==> src/rtl/rooth_test_monitor_pkg.sv <==
// Shared types and constants for the rooth_soc instruction-test monitor.
package rooth_test_monitor_pkg;

    localparam int unsigned REG_ADDR_W = 5;

    typedef enum logic [2:0] {
        TM_IDLE,
        TM_CORE_RST,
        TM_RUN,
        TM_CHECK,
        TM_FINISH
    } tm_state_e;

endpackage

==> src/rtl/rooth_wb_snoop.sv <==
// Snoops register-file write-back: keeps pass/test-number shadows and flags the done write.
module rooth_wb_snoop
    import rooth_test_monitor_pkg::*;
#(
    parameter int unsigned CPU_WIDTH = 32,
    parameter int unsigned DONE_REG  = 26,
    parameter int unsigned PASS_REG  = 27,
    parameter int unsigned TNUM_REG  = 3
) (
    input  logic                  clk,
    input  logic                  rst,
    input  logic                  clear,
    input  logic                  en,
    input  logic                  wb_we,
    input  logic [REG_ADDR_W-1:0] wb_addr,
    input  logic [CPU_WIDTH-1:0]  wb_data,
    output logic                  pass_flag,
    output logic [CPU_WIDTH-1:0]  tnum,
    output logic                  done_c
);

    logic wr_ok_c;

    // x0 is hard-wired to zero in the core, so writes to it never carry information
    assign wr_ok_c = en && wb_we && (wb_addr != '0);
    assign done_c  = wr_ok_c && (wb_addr == REG_ADDR_W'(DONE_REG))
                     && (wb_data == CPU_WIDTH'(1));

    always_ff @(posedge clk or posedge rst) begin
        if (rst) begin
            pass_flag <= 1'b0;
            tnum      <= '0;
        end else if (clear) begin
            pass_flag <= 1'b0;
            tnum      <= '0;
        end else if (wr_ok_c) begin
            if (wb_addr == REG_ADDR_W'(PASS_REG)) begin
                pass_flag <= (wb_data == CPU_WIDTH'(1));
            end
            if (wb_addr == REG_ADDR_W'(TNUM_REG)) begin
                tnum <= wb_data;
            end
        end
    end

endmodule

==> src/rtl/rooth_test_monitor.sv <==
// Sequences TEST_NUM core runs, judges each from write-back snooping and reports status.
module rooth_test_monitor
    import rooth_test_monitor_pkg::*;
#(
    parameter int unsigned CPU_WIDTH    = 32,
    parameter int unsigned TEST_NUM     = 45,
    parameter int unsigned IDX_W        = 6,
    parameter int unsigned DONE_REG     = 26,
    parameter int unsigned PASS_REG     = 27,
    parameter int unsigned TNUM_REG     = 3,
    parameter int unsigned RST_CYC      = 2,
    parameter int unsigned TIMEOUT_CYC  = 50000,
    parameter int unsigned TO_W         = 16,
    parameter int unsigned STOP_ON_FAIL = 1
) (
    input  logic                  clk,
    input  logic                  rst,
    input  logic                  start_i,
    input  logic                  wb_we_i,
    input  logic [REG_ADDR_W-1:0] wb_addr_i,
    input  logic [CPU_WIDTH-1:0]  wb_data_i,
    output logic                  core_rst_n_o,
    output logic [IDX_W-1:0]      test_idx_o,
    output logic                  test_done_o,
    output logic                  test_pass_o,
    output logic [IDX_W-1:0]      fail_cnt_o,
    output logic [IDX_W-1:0]      fail_idx_o,
    output logic [CPU_WIDTH-1:0]  fail_tnum_o,
    output logic                  timeout_o,
    output logic                  busy_o,
    output logic                  all_done_o,
    output logic                  all_pass_o
);

    localparam int unsigned RST_W = (RST_CYC > 1) ? $clog2(RST_CYC) : 1;

    tm_state_e            state;
    logic [RST_W-1:0]     rst_cnt;
    logic [TO_W-1:0]      to_cnt;
    logic                 pass_flag;
    logic [CPU_WIDTH-1:0] tnum;
    logic                 done_c;
    logic                 run_end_c;
    logic                 run_pass_c;
    logic                 stop_c;

    rooth_wb_snoop #(
        .CPU_WIDTH (CPU_WIDTH),
        .DONE_REG  (DONE_REG),
        .PASS_REG  (PASS_REG),
        .TNUM_REG  (TNUM_REG)
    ) u_snoop (
        .clk       (clk),
        .rst       (rst),
        .clear     (state == TM_CORE_RST),
        .en        (state == TM_RUN),
        .wb_we     (wb_we_i),
        .wb_addr   (wb_addr_i),
        .wb_data   (wb_data_i),
        .pass_flag (pass_flag),
        .tnum      (tnum),
        .done_c    (done_c)
    );

    // A done write in the last allowed cycle beats the timeout
    assign run_end_c  = done_c || (to_cnt == TO_W'(TIMEOUT_CYC - 1));
    assign run_pass_c = done_c && pass_flag;
    assign stop_c     = (!test_pass_o && (STOP_ON_FAIL != 0))
                        || (test_idx_o == IDX_W'(TEST_NUM - 1));

    always_ff @(posedge clk or posedge rst) begin
        if (rst) begin
            state        <= TM_IDLE;
            rst_cnt      <= '0;
            to_cnt       <= '0;
            core_rst_n_o <= 1'b0;
            test_idx_o   <= '0;
            test_done_o  <= 1'b0;
            test_pass_o  <= 1'b0;
            fail_cnt_o   <= '0;
            fail_idx_o   <= '0;
            fail_tnum_o  <= '0;
            timeout_o    <= 1'b0;
            busy_o       <= 1'b0;
            all_done_o   <= 1'b0;
            all_pass_o   <= 1'b0;
        end else begin
            test_done_o <= 1'b0;
            case (state)
                TM_IDLE, TM_FINISH: begin
                    if (start_i) begin
                        state       <= TM_CORE_RST;
                        rst_cnt     <= '0;
                        busy_o      <= 1'b1;
                        test_idx_o  <= '0;
                        fail_cnt_o  <= '0;
                        fail_idx_o  <= '0;
                        fail_tnum_o <= '0;
                        timeout_o   <= 1'b0;
                        all_done_o  <= 1'b0;
                        all_pass_o  <= 1'b0;
                    end
                end
                TM_CORE_RST: begin
                    to_cnt <= '0;
                    if (rst_cnt == RST_W'(RST_CYC - 1)) begin
                        state        <= TM_RUN;
                        core_rst_n_o <= 1'b1;
                    end else begin
                        rst_cnt <= rst_cnt + RST_W'(1);
                    end
                end
                TM_RUN: begin
                    if (run_end_c) begin
                        state        <= TM_CHECK;
                        core_rst_n_o <= 1'b0;
                        test_done_o  <= 1'b1;
                        test_pass_o  <= run_pass_c;
                        if (!done_c) begin
                            timeout_o <= 1'b1;
                        end
                        // Counter still zero means this is the first failure of the sequence
                        if (!run_pass_c) begin
                            if (fail_cnt_o != '1) begin
                                fail_cnt_o <= fail_cnt_o + IDX_W'(1);
                            end
                            if (fail_cnt_o == '0) begin
                                fail_idx_o  <= test_idx_o;
                                fail_tnum_o <= tnum;
                            end
                        end
                    end else begin
                        to_cnt <= to_cnt + TO_W'(1);
                    end
                end
                TM_CHECK: begin
                    if (stop_c) begin
                        state      <= TM_FINISH;
                        busy_o     <= 1'b0;
                        all_done_o <= 1'b1;
                        all_pass_o <= (fail_cnt_o == '0);
                    end else begin
                        state      <= TM_CORE_RST;
                        rst_cnt    <= '0;
                        test_idx_o <= test_idx_o + IDX_W'(1);
                    end
                end
                default: state <= TM_IDLE;
            endcase
        end
    end

endmodule
==> config.mk <==
export PLATFORM = ihp-sg13g2
export DESIGN_NAME = rooth_test_monitor
export DESIGN_NICKNAME = d
export VERILOG_FILES = /design/src/rtl/rooth_test_monitor_pkg.sv /design/src/rtl/rooth_wb_snoop.sv /design/src/rtl/rooth_test_monitor.sv
export SDC_FILE = /design/constraint.sdc
export NUM_CORES = 1
export LEC_CHECK = 0
export BUFFER_PORTS_ARGS = -buffer_cell sg13g2_buf_2
export CAP_MARGIN = 20
export CORE_MARGIN = 20
export CORE_UTILIZATION = 35
export CTS_BUF_LIST = sg13g2_buf_2 sg13g2_buf_4 sg13g2_buf_8
export CTS_CLUSTER_DIAMETER = 200
export DETAILED_ROUTE_END_ITERATION = 6
export RECOVER_POWER = 50
export SLEW_MARGIN = 25
export SYNTH_ARGS = -nofsm -noshare
export SYNTH_HDL_FRONTEND = slang
export SYNTH_HIERARCHICAL = 1
export SYNTH_SLANG_ARGS = --single-unit
export TNS_END_PERCENT = 5
==> constraint.sdc <==
create_clock -name clk -period 3.3 [get_ports clk]
set_clock_uncertainty 0.2 [all_clocks]
set_input_delay 0.165 -clock clk [delete_from_list [all_inputs] [get_ports clk]]
set_output_delay 0.165 -clock clk [all_outputs]
set_load 0.05 [all_outputs]
## Word-level counts from Yosys, hierarchy flattened

Index checks and enable logic that the tools add are counted.

| cells by class | value |
|---|---|
| mux-type cells | 48 |
| eq/ne operators | 21 |
| reduce and logical (&&, ||, !) cells | 31 |
| add/subtract/negate cells | 4 |

Operators by type and width:

| cell | number |
|---|---|
| $mux 32 | 7 |
| $pmux 32 s2 | 1 |
| $mux 6 | 8 |
| $pmux 6 s2 | 3 |
| $eq 32x1->1 const B | 1 |
| $pmux 16 s2 | 1 |
| $ne 2x2->1 const B | 10 |
| $add 16x1->16 const B | 1 |
| $eq 16x16->1 const B | 1 |
| $mux 1 | 16 |
| $mux 16 | 1 |
| $reduce_and 3->1 | 5 |
| $add 6x1->6 const B | 2 |
| $mux 3 | 4 |
| $pmux 3 s4 | 1 |
| $reduce_bool 2->1 | 6 |
| $eq 5x5->1 const B | 2 |
| $pmux 1 s2 | 5 |
| $reduce_and 5->1 | 2 |
| $reduce_and 2->1 | 4 |
| $eq 3x2->1 const B | 2 |
| $eq 6x6->1 const B | 1 |
| $logic_not 6->1 | 1 |
| $ne 6x6->1 const B | 1 |
| 13 further kinds | 18 |

| word-level totals | value |
|---|---|
| bits in registers | 110 |

## Longest topological paths before layout

Gate-level depths: netlist of the first run.

| logic depth | value |
|---|---|
| word-level depth | 9 |
| mapped depth | 14 |
| depth with buffers taken out | 10 |

## Cells and area by module

Netlist of the first run, hierarchy kept.

By module, submodules not included:

| module | area an instance (um^2) | sequential area each (um^2) | times used | cells each |
|---|---|---|---|---|
| rooth_test_monitor | 7088.8 | 3772.1 | 1 | 392 |
| rooth_wb_snoop | 2560.7 | 1616.6 | 1 | 128 |

## Least setup slack after synthesis of the first run

Ideal clock, no wire load.

| path | value |
|---|---|
| kind | register -> register |
| from | reg state[0] |
| to | reg fail_idx_o[0] |
| library setup time | 0.122 ns |
| path buffers | 5 |
| arrival time | 2.042 ns |
| cell stages (with the launch flop) | 15 |
| path slack | 0.936 ns |
| period minus slack after synthesis | 2.364 ns |
| cell sequence | dfrbpq_1 -> buf_1 -> nand2b_1 -> or2_1 -> buf_1 -> inv_1 -> buf_1 -> nand3_1 -> nor4_1 -> or3_1 -> a21oi_2 -> nor4_2 -> buf_8 -> buf_8 -> mux2_1 |

| between the ends | value |
|---|---|
| longest elaborated chain between the ends | 8 |

Ends and longest elaborated chain:

| item | line | source |
|---|---|---|
| start: declaration | rooth_test_monitor.sv:37 | `tm_state_e state;` |
| start signal: assignment | rooth_test_monitor.sv:73 | `state <= TM_IDLE;` |
| start signal: assignment | rooth_test_monitor.sv:92 | `state <= TM_CORE_RST;` |
| start signal: assignment | rooth_test_monitor.sv:107 | `state <= TM_RUN;` |
| $eq 3x2->1 * | rooth_test_monitor.sv:56 | `.en (state == TM_RUN),` |
| $logic_and 1x1->1 * (2 in a row) | rooth_wb_snoop.sv:25 | `assign wr_ok_c = en && wb_we && (wb_addr != '0);` |
| $logic_and 1x1->1 * | rooth_wb_snoop.sv:26 | `assign done_c = wr_ok_c && (wb_addr == REG_ADDR_W'(DONE_REG))` |
| $logic_and 1x1->1 * | rooth_wb_snoop.sv:27 | `&& (wb_data == CPU_WIDTH'(1));` |
| via done_c | rooth_test_monitor.sv:42 | `logic done_c;` |
| $logic_and 1x1->1 or $logic_or 1x1->1 (tied branches) | rooth_test_monitor.sv:67, rooth_test_monitor.sv:66 |  |
| $ne 2x2->1 (no source line) | - |  |
| $reduce_and 5->1 (no source line) * | - |  |
| end signal: assignment | rooth_test_monitor.sv:128 | `fail_idx_o <= test_idx_o;` |
| end: declaration | rooth_test_monitor.sv:27 | `output logic [IDX_W-1:0] fail_idx_o,` |

Mark *: on every way through the listed nets, which the timed path passes. The rest lies on a longest branch.
A chain may end at the register's enable or synchronous reset.

## Worst setup path in the final report of the first run

| path | value |
|---|---|
| from | in wb_data_i[25] |
| to | reg fail_tnum_o[8] |

| between the ends | value |
|---|---|
| longest elaborated chain between the ends | 5 |

Ends and longest elaborated chain:

| item | line | source |
|---|---|---|
| start: declaration | rooth_test_monitor.sv:21 | `input logic [CPU_WIDTH-1:0] wb_data_i,` |
| $eq 32x1->1 * | rooth_wb_snoop.sv:27 |  |
| $logic_and 1x1->1 * | rooth_wb_snoop.sv:27 |  |
| via done_c | rooth_test_monitor.sv:42 |  |
| $logic_and 1x1->1 or $logic_or 1x1->1 (tied branches) | rooth_test_monitor.sv:67, rooth_test_monitor.sv:66 |  |
| $ne 2x2->1 (no source line) | - |  |
| $reduce_and 5->1 (no source line) * | - |  |
| end signal: assignment | rooth_test_monitor.sv:129 | `fail_tnum_o <= tnum;` |
| end: declaration | rooth_test_monitor.sv:28 | `output logic [CPU_WIDTH-1:0] fail_tnum_o,` |

Marks and branches as above.

==> summary.txt, run 1 <==
Most common cell after layout, fill and taps aside -> dfrbpq_1
Fillers -> 1629
Least-Margin Pin Slew -> 0.379 ns
Tapcells -> 0
Fraction of the yosys area taken by sequential cells -> 0.558
DRT Wirelength -> 20300 microns
Die area -> 0.0425 sq mm
ANT nets after route -> 0
Final worst path period share -> 0.868
Critical path required time -> 3.22 ns
Worst setup path class -> in2reg
Ys Warns -> 4
Skew-Pair Late Insertion Delay -> 0.23 ns
Dominant cell type by area after synthesis -> dfrbpq_1
Metal3 wire length -> 8740 microns
Final count of pins violating max slew -> 0
Synth top area share -> 0.558
Mean Syn Cell Area -> 18.6 sq um
# Max-Cap Violations -> 0
Hold Worst Slack -> 0.0514 ns
First-pass GRT wire length -> 31500 microns
Max Root-Sink Buffers -> 2
Std cell rows -> 43
Post-synth cell types -> 33
Buffers on Ports -> 97
GRT overflow -> 0
Top cells by area, synth -> dfrbpq_1, and2_1, mux2_1
Peak supply drop -> 6.53 mV
H-tree levels -> 4
Metal4 wire len -> 411 microns
Largest net degree at the start of global routing -> 17
Iter 0 DRT Violations -> 209
Via density -> 6.21
Failing checks -> fanout limit
DRT Metal2 WL -> 11200 microns
Share of cells above drive strength 1 -> 0.103
Crit start category -> input pin
HP Class -> in2async
Power Density -> 291 mW/mm^2
Fin crit period -> 2.87 ns
Status -> complete, but fails checks
Die Ht -> 206 microns
Synth Instances -> 520
# Post-CTS Setup Buffers -> 0
# resized after CTS -> 0
Final Hold Vio Count -> 0
Initial core utilization -> 0.359
Critical path data arrival time -> 2.78 ns
Post-DP HPWL -> 16000 microns
IO Count -> 98
Pre-antenna DRT Iters -> 4
Fmax -> 349 MHz
Synthesized flop and latch total -> 110
Root Driver -> buf_8
Leakage -> 1030 nW
Syn-to-layout area delta -> 18.2%
DRC -> 0
Layout Nets -> 732
Cts bufs inserted -> 17
Avg WL per Cell -> 29.4 microns
Max-fanout violation count -> 1
Worst Path Max Fanout -> 8
Mapped cell area -> 0.00965 sq mm
CTS tree -> built
Crit end category -> flip-flop
Tot GR Track Use -> 0.0656
Rel. slew slack -> 0.849
Number of global-route vias before repair -> 4478
Syn nets -> 561
Gpl congestion -> 0.578
Core area -> 0.0269 sq mm
Clock-pin slew on the worst setup and hold paths -> 0.03 ns
Die Width -> 206 microns
Post-CTS Hold Fix Bufs -> 34
Antenna diodes -> 0
Post-layout util -> 0.424
Setup TNS -> 0 ns
Initial antenna violation count -> 0
Clk sink count -> 110
RSZ-0062 raised after global routing -> false
Final setup fails -> 0
Commonest non-fill, non-tap cells in the layout -> dfrbpq_1, buf_1, and2_1, inv_1, buf_2
DR vias -> 4289
[power by group]
| part | total (W) | switching, W | internal [W] |
|---|---|---|---|
| sequential | 0.00194 | 0.0000455 | 0.00189 |
| combinational | 0.000699 | 0.000432 | 0.000267 |
| clock | 0.000683 | 0.000305 | 0.000377 |
[metrics by stage]
step | power, W | std cells | area (sq um) | setup slack [ns]
finish | 0.00332 | 691 | 11400 | 0.434
global route | 0.00345 | 691 | 11400 | 0.254
CTS | 0.00334 | 691 | 11500 | 0.441
detailed placement | 0.00264 | 638 | 10500 | 0.562
global placement | 0.00262 | 638 | 10500 | 0.682
floorplan | 0.00251 | 520 | 9650 | 0.936
[layout make-up]
class,instances,area [sq um],share of cell area
sequential,110,5390,0.472
multi-input combinational,332,3630,0.318
timing repair buffer,181,1710,0.150
clock buffer,17,401,0.0351
inverter,49,267,0.0234
clock inverter,2,10.9,0.000954
[final timing paths]
path	from	end	slack, ns	cells after the start
worst min-delay path	rst	u_snoop/tnum[21]	0.05	2
max in group asynchronous	rst	to_cnt[14]	2.00	5
worst max register to register	state[0]	fail_tnum_o[8]	0.73	12
min in group clk	wb_addr_i[4]	u_snoop/pass_flag	0.06	4
worst min register to register	core_rst_n_o	core_rst_n_o	0.09	2
worst max-delay path	wb_data_i[25]	fail_tnum_o[8]	0.43	13
[logic make-up after synthesis]
| family | after synthesis | share of synthesized area |
|---|---|---|
| compound gates | 90 | 0.0944 |
| xor+xnor | 4 | 0.00602 |
| buf+inv | 78 | 0.0651 |
| flops | 110 | 0.558 |
| mux | 41 | 0.0771 |
| simple gates | 197 | 0.199 |
[Yosys cell counts]
library cell  instances
a21o_1                5
a21oi_1              22
a21oi_2               1
a221oi_1              2
a22oi_1              34
and2_1               85
and3_1                3
and3_2                1
and4_1                8
buf_1                18
buf_2                 2
buf_8                 9
dfrbpq_1            110
inv_1                49
mux2_1               41
nand2_1              17
nand2b_1              5
nand3_1              16
nand3b_1              7
nand4_1               9
nor2_1               12
nor2b_1               6
nor3_1                4
nor4_1               10
nor4_2                2
o21ai_1              26
or2_1                 1
or2_2                 1
or3_1                 8
or3_2                 1
or4_1                 1
xnor2_1               1
xor2_1                3
[state kept, by name (all words and copies together) (netlist names), 3 cells and up]
signal        flops
state             3
fail_tnum_o      32
fail_idx_o        6
test_idx_o        6
u_snoop/tnum     32
fail_cnt_o        6
to_cnt           16
[metal layers]
layer | up-vias | track usage | share of wire
Metal1 | 2227 | - | -
Metal2 | 1952 | 0.166 | 0.55
Metal3 | 108 | 0.103 | 0.43
Metal4 | 2 | 0.000317 | 0.020
Metal5 | - | 0 | 0.0011
[critical path, stage by stage]
cell and delay (ns):
dlygate4sd3_1 0.37, buf_2 0.08, nor4_1 0.28, and4_1 0.23
nand4_1 0.19, nor4_1 0.18, buf_1 0.16, or3_1 0.13
a21oi_2 0.09, nor4_2 0.36, buf_1 0.21, buf_2 0.17
mux2_1 0.18
(Power assumes the default switching activity.)
==> run 2: changes to the inputs <==
HOLD_SLACK_MARGIN = 0.1   (was default)
clock period = 3.4 ns   (was 3.3 ns; I/O delays follow)
==> summary.txt, run 2 (synthesis gave the netlist of run 1 again) <==
Std cell rows -> 43 (unchanged)
Worst Path Max Fanout -> 8 (unchanged)
Largest net degree at the start of global routing -> 17 (unchanged)
Cts bufs inserted -> 17 (unchanged)
Core area -> 0.0269 sq mm (unchanged)
Peak supply drop -> 3.39 mV (-48%)
Pre-antenna DRT Iters -> 4 (unchanged)
Final count of pins violating max slew -> 0 (unchanged)
Post-layout util -> 0.428 (+0.00371)
Iter 0 DRT Violations -> 205 (-1.9%)
DRT Wirelength -> 20200 microns (-0.62%)
Fin crit period -> 3.04 ns
Crit path capture -> fail_tnum_o[4]
Fillers -> 1631 (+0.12%)
# Max-Cap Violations -> 0 (unchanged)
FF-to-FF End -> fail_tnum_o[4]
CTS tree -> built
Max-fanout violation count -> 1 (unchanged)
Most common cell after layout, fill and taps aside -> dfrbpq_1
Status -> complete, but fails checks
Final setup fails -> 0 (unchanged)
Clk sink count -> 110 (unchanged)
GRT overflow -> 0 (unchanged)
Leakage -> 1020 nW (-0.49%)
Commonest non-fill, non-tap cells in the layout -> dfrbpq_1, buf_1, and2_1, inv_1
Fmax -> 328 MHz
Initial core utilization -> 0.359 (unchanged)
Via density -> 6.26 (+0.77%)
Max Root-Sink Buffers -> 2 (unchanged)
ANT nets after route -> 0 (unchanged)
Crit end category -> flip-flop
Root Driver -> buf_8
Buffers on Ports -> 97 (unchanged)
Tapcells -> 0 (unchanged)
Worst setup path class -> in2reg
HP Class -> reg2reg
IO Count -> 98 (unchanged)
Post-DP HPWL -> 15800 microns (-1.2%)
CP startpoint -> wb_data_i[26]
Crit start category -> input pin
Critical path required time -> 3.32 ns (+0.10 ns)
Die area -> 0.0425 sq mm (unchanged)
Failing checks -> fanout limit
Antenna diodes -> 0 (unchanged)
Layout Nets -> 739 (+0.96%)
Syn-to-layout area delta -> 19.3%
Setup TNS -> 0 ns (unchanged)
Die Ht -> 206 microns (unchanged)
DRC -> 0 (unchanged)
Number of global-route vias before repair -> 4519 (+0.92%)
Tot GR Track Use -> 0.0658 (+0.000139)
Least-Margin Pin Slew -> 0.488 ns (+0.109 ns)
Top flop regs -> fail_tnum_o x32, u_snoop/tnum x32, to_cnt x16
Power Density -> 279 mW/mm^2 (-4.0%)
Share of cells above drive strength 1 -> 0.0903 (-0.0125)
Final worst path period share -> 0.895
Rel. slew slack -> 0.805 (-0.0434)
H-tree levels -> 4 (unchanged)
RSZ-0062 raised after global routing -> false
Start of the worst register-to-register path -> state[1]
R2R cell count -> 12 (unchanged)
Skew-Pair Late Insertion Delay -> 0.24 ns (about the same)
Avg WL per Cell -> 28.9 microns (-1.6%)
Initial antenna violation count -> 0 (unchanged)
First-pass GRT wire length -> 31600 microns (+0.11%)
Clock-pin slew on the worst setup and hold paths -> 0.03 ns (about the same)
Final Hold Vio Count -> 0 (unchanged)
Die Width -> 206 microns (unchanged)
Gpl congestion -> 0.575 (-0.48%)
Critical path data arrival time -> 2.96 ns (+0.18 ns)
# resized after CTS -> 0 (unchanged)
DR vias -> 4366 (+1.8%)
R2r setup slk -> 0.64 ns (-0.09 ns)
[run 2: cell types whose count changed in the layout (fill, tap and decap cells not counted), sizes merged]
cell / before / now
dlygate4sd3: 34 / 41
[run 2: worst min-delay path by stage]
stage / startpoint / endpoint / slack, ns / cells after the start
final: all_done_o / all_done_o / 0.1 / 2
after global routing: all_done_o / all_done_o / 0.12 / 2
after CTS: all_done_o / all_done_o / 0.10 / 2
after detailed placement: core_rst_n_o / core_rst_n_o / 0.08 / 2
after global placement: core_rst_n_o / core_rst_n_o / 0.09 / 2
after floorplan: wb_data_i[0] / u_snoop/tnum[0] / 0.08 / 2
[run 2: routing by layer]
layer / part of all wire / wire [microns] / GRT usage / vias to the layer above
Metal5: 0 / 0 / 0 / -
Metal4: 0.029 / 588 / 0.000317 / 0
Metal3: 0.44 / 8820 / 0.102 / 112
Metal2: 0.53 / 10800 / 0.168 / 2019
Metal1: - / - / - / 2235
[run 2: final cells by class]
cell class / instances / area [sq um] / area share
sequential: 110 / 5390 / 0.468
clock buffer: 17 / 401 / 0.0348
multi-input combinational: 332 / 3630 / 0.316
clock inverter: 2 / 10.9 / 0.000946
inverter: 49 / 267 / 0.0232
timing repair buffer: 188 / 1810 / 0.157
[run 2: worst max-delay path: stages]
cell           delay (ns)
dlygate4sd3_1        0.36
buf_2                0.08
nor4_1               0.28
and4_1               0.23
nand4_1              0.23
nor4_1               0.18
buf_1                0.15
or3_1                0.13
a21oi_2              0.09
nor4_2               0.39
buf_1                0.28
buf_2                0.20
mux2_1               0.18
[run 2: metrics by stage]
stage | setup WS (ns) | cell area [sq um] | power, W | std cells | hold slack [ns]
global placement | 0.601 | 10500 | 0.00254 | 638 | 0.0861
detailed placement | 0.455 | 10500 | 0.00255 | 638 | 0.0833
global route | 0.165 | 11500 | 0.00335 | 698 | 0.117
floorplan | 1.04 | 9650 | 0.00243 | 520 | 0.0808
finish | 0.356 | 11500 | 0.00322 | 698 | 0.0979
CTS | 0.328 | 11600 | 0.00325 | 698 | 0.105
[run 2: what timing repair did]
action,CTS,global route
endpoints found under the hold margin,49,0
setup buffers,0,0
hold buffers,41,0
[run 2: power breakdown]
group | switching [W] | internal (W) | total (W)
registers | 0.0000439 | 0.00184 | 0.00188
clock network | 0.000300 | 0.000366 | 0.000667
logic | 0.000410 | 0.000258 | 0.000667
total | 0.000754 | 0.00246 | 0.00322
==> run 3: changes to the inputs <==
RECOVER_POWER = 100   (was 50)
clock period = 3.7 ns   (was 3.4 ns; I/O delays follow)
==> summary.txt, run 3 (synthesis gave the netlist of run 1 again) <==
Core area -> 0.0269 sq mm (unchanged)
Pre-antenna DRT Iters -> 4 (unchanged)
First-pass GRT wire length -> 31000 microns (-1.8%)
Skew-Pair Late Insertion Delay -> 0.23 ns (about the same)
Tot GR Track Use -> 0.0645 (-0.00122)
Most common cell after layout, fill and taps aside -> buf_1
Post-CTS Hold Fix Bufs -> 45 (+9.8%)
H-tree levels -> 4 (unchanged)
Tapcells -> 0 (unchanged)
Final count of pins violating max slew -> 0 (unchanged)
Clk sink count -> 110 (unchanged)
Least-Margin Pin Slew -> 0.655 ns (+0.167 ns)
Std cell rows -> 43 (unchanged)
Critical path data arrival time -> 3.09 ns (+0.13 ns)
# Post-CTS Setup Buffers -> 0 (unchanged)
Number of global-route vias before repair -> 4469 (-1.1%)
RSZ-0062 raised after global routing -> false
HP Class -> reg2reg
Fin crit period -> 3.18 ns
Failing checks -> fanout limit
Avg WL per Cell -> 28.6 microns (-1.2%)
DRT Wirelength -> 20100 microns (-0.30%)
# resized after CTS -> 0 (unchanged)
Buffers on Ports -> 97 (unchanged)
Rel. slew slack -> 0.739 (-0.0668)
Critical path required time -> 3.61 ns (+0.29 ns)
Die area -> 0.0425 sq mm (unchanged)
Antenna diodes -> 0 (unchanged)
Commonest non-fill, non-tap cells in the layout -> buf_1, dfrbpq_1, and2_1, inv_1, dlygate4sd3_1
Final worst path period share -> 0.859
Syn-to-layout area delta -> 19.8%
Via density -> 6.15 (-1.7%)
Final setup fails -> 0 (unchanged)
Setup TNS -> 0 ns (unchanged)
Initial core utilization -> 0.359 (unchanged)
Largest net degree at the start of global routing -> 17 (unchanged)
Max-fanout violation count -> 1 (unchanged)
Gpl congestion -> 0.565 (-1.7%)
Post-layout power -> 0.00295 W (-8.2%)
Status -> complete, but fails checks
Die Ht -> 206 microns (unchanged)
Iter 0 DRT Violations -> 161 (-21%)
Max Root-Sink Buffers -> 2 (unchanged)
Die Width -> 206 microns (unchanged)
Root Driver -> buf_8
Cts bufs inserted -> 17 (unchanged)
Power Density -> 255 mW/mm^2 (-8.6%)
DRC -> 0 (unchanged)
Worst setup path class -> in2reg
DR vias -> 4328 (-0.87%)
Fmax -> 315 MHz
ANT nets after route -> 0 (unchanged)
Crit start category -> input pin
Final Hold Vio Count -> 0 (unchanged)
Worst Path Max Fanout -> 8 (unchanged)
Peak supply drop -> 3.53 mV (+4.2%)
Initial antenna violation count -> 0 (unchanged)
Crit end category -> flip-flop
Leakage -> 1020 nW (-0.53%)
Post-DP HPWL -> 16000 microns (+1.1%)
Clock-pin slew on the worst setup and hold paths -> 0.03 ns (about the same)
# Max-Cap Violations -> 0 (unchanged)
IO Count -> 98 (unchanged)
GRT overflow -> 0 (unchanged)
Share of cells above drive strength 1 -> 0.0824 (-0.00787)
Top flop regs -> fail_tnum_o x32, u_snoop/tnum x32, to_cnt x16
Layout Nets -> 745 (+0.81%)
CTS tree -> built
==> run 3: changes by cell type in the layout (fill, tap and decap cells not counted), sizes merged <==
cell / before / now
dlygate4sd3: 41 / 45
buf: 164 / 166
==> run 3: stage by stage <==
stage                     area [sq um]  worst slack, ns   util  instances  hold slack, ns
after detailed placement         10500            0.820  0.392        640          0.0947
after global placement           10500            0.934  0.392        640          0.0960
final                            11600            0.522  0.429        704          0.0980
after floorplan                   9650             1.34      -        520          0.0810
after CTS                        11700            0.727  0.435        704           0.106
after global routing             11600            0.279  0.429        704           0.126
==> run 3: path summary, 6_finish.rpt <==
path                          startpoint               end  slack (ns)  cells after the start
max reg2reg                     state[0]   fail_tnum_o[26]        0.78                     11
min reg2reg                   all_done_o        all_done_o         0.1                      2
max in group asynchronous            rst     fail_cnt_o[4]        2.02                      7
max                        wb_data_i[26]   fail_tnum_o[26]        0.52                     12
min in group asynchronous            rst  u_snoop/tnum[21]        0.42                      3
min                           all_done_o        all_done_o         0.1                      2
==> run 3: routing by layer <==
layer | track usage | wire length [microns] | vias up
Metal1 | - | - | 2241
Metal2 | 0.160 | 10700 | 1983
Metal4 | 0.00285 | 604 | 0
Metal3 | 0.102 | 8850 | 104
Metal5 | 0 | 0 | -
==> run 3: layout make-up <==
class / count / area (sq um)
clock buffers: 17 / 401
flip-flops and latches: 110 / 5390
fillers: 1641 / 15400
clock inverters: 2 / 10.9
repair buffers: 194 / 1890
inverters: 49 / 267
multi-input cells: 332 / 3610
==> run 3: critical path: stages <==
cell,delay [ns]
dlygate4sd3_1,0.36
buf_2,0.08
nor4_1,0.25
and4_1,0.22
nand4_1,0.18
nor4_1,0.39
or3_1,0.20
a21oi_1,0.13
nor4_1,0.40
buf_1,0.29
buf_1,0.21
mux2_1,0.19
==> run 3: report_power, final <==
group,total [W],internal (W),switching (W)
logic,0.000610,0.000235,0.000374
registers,0.00173,0.00169,0.0000396
clock network,0.000615,0.000337,0.000277
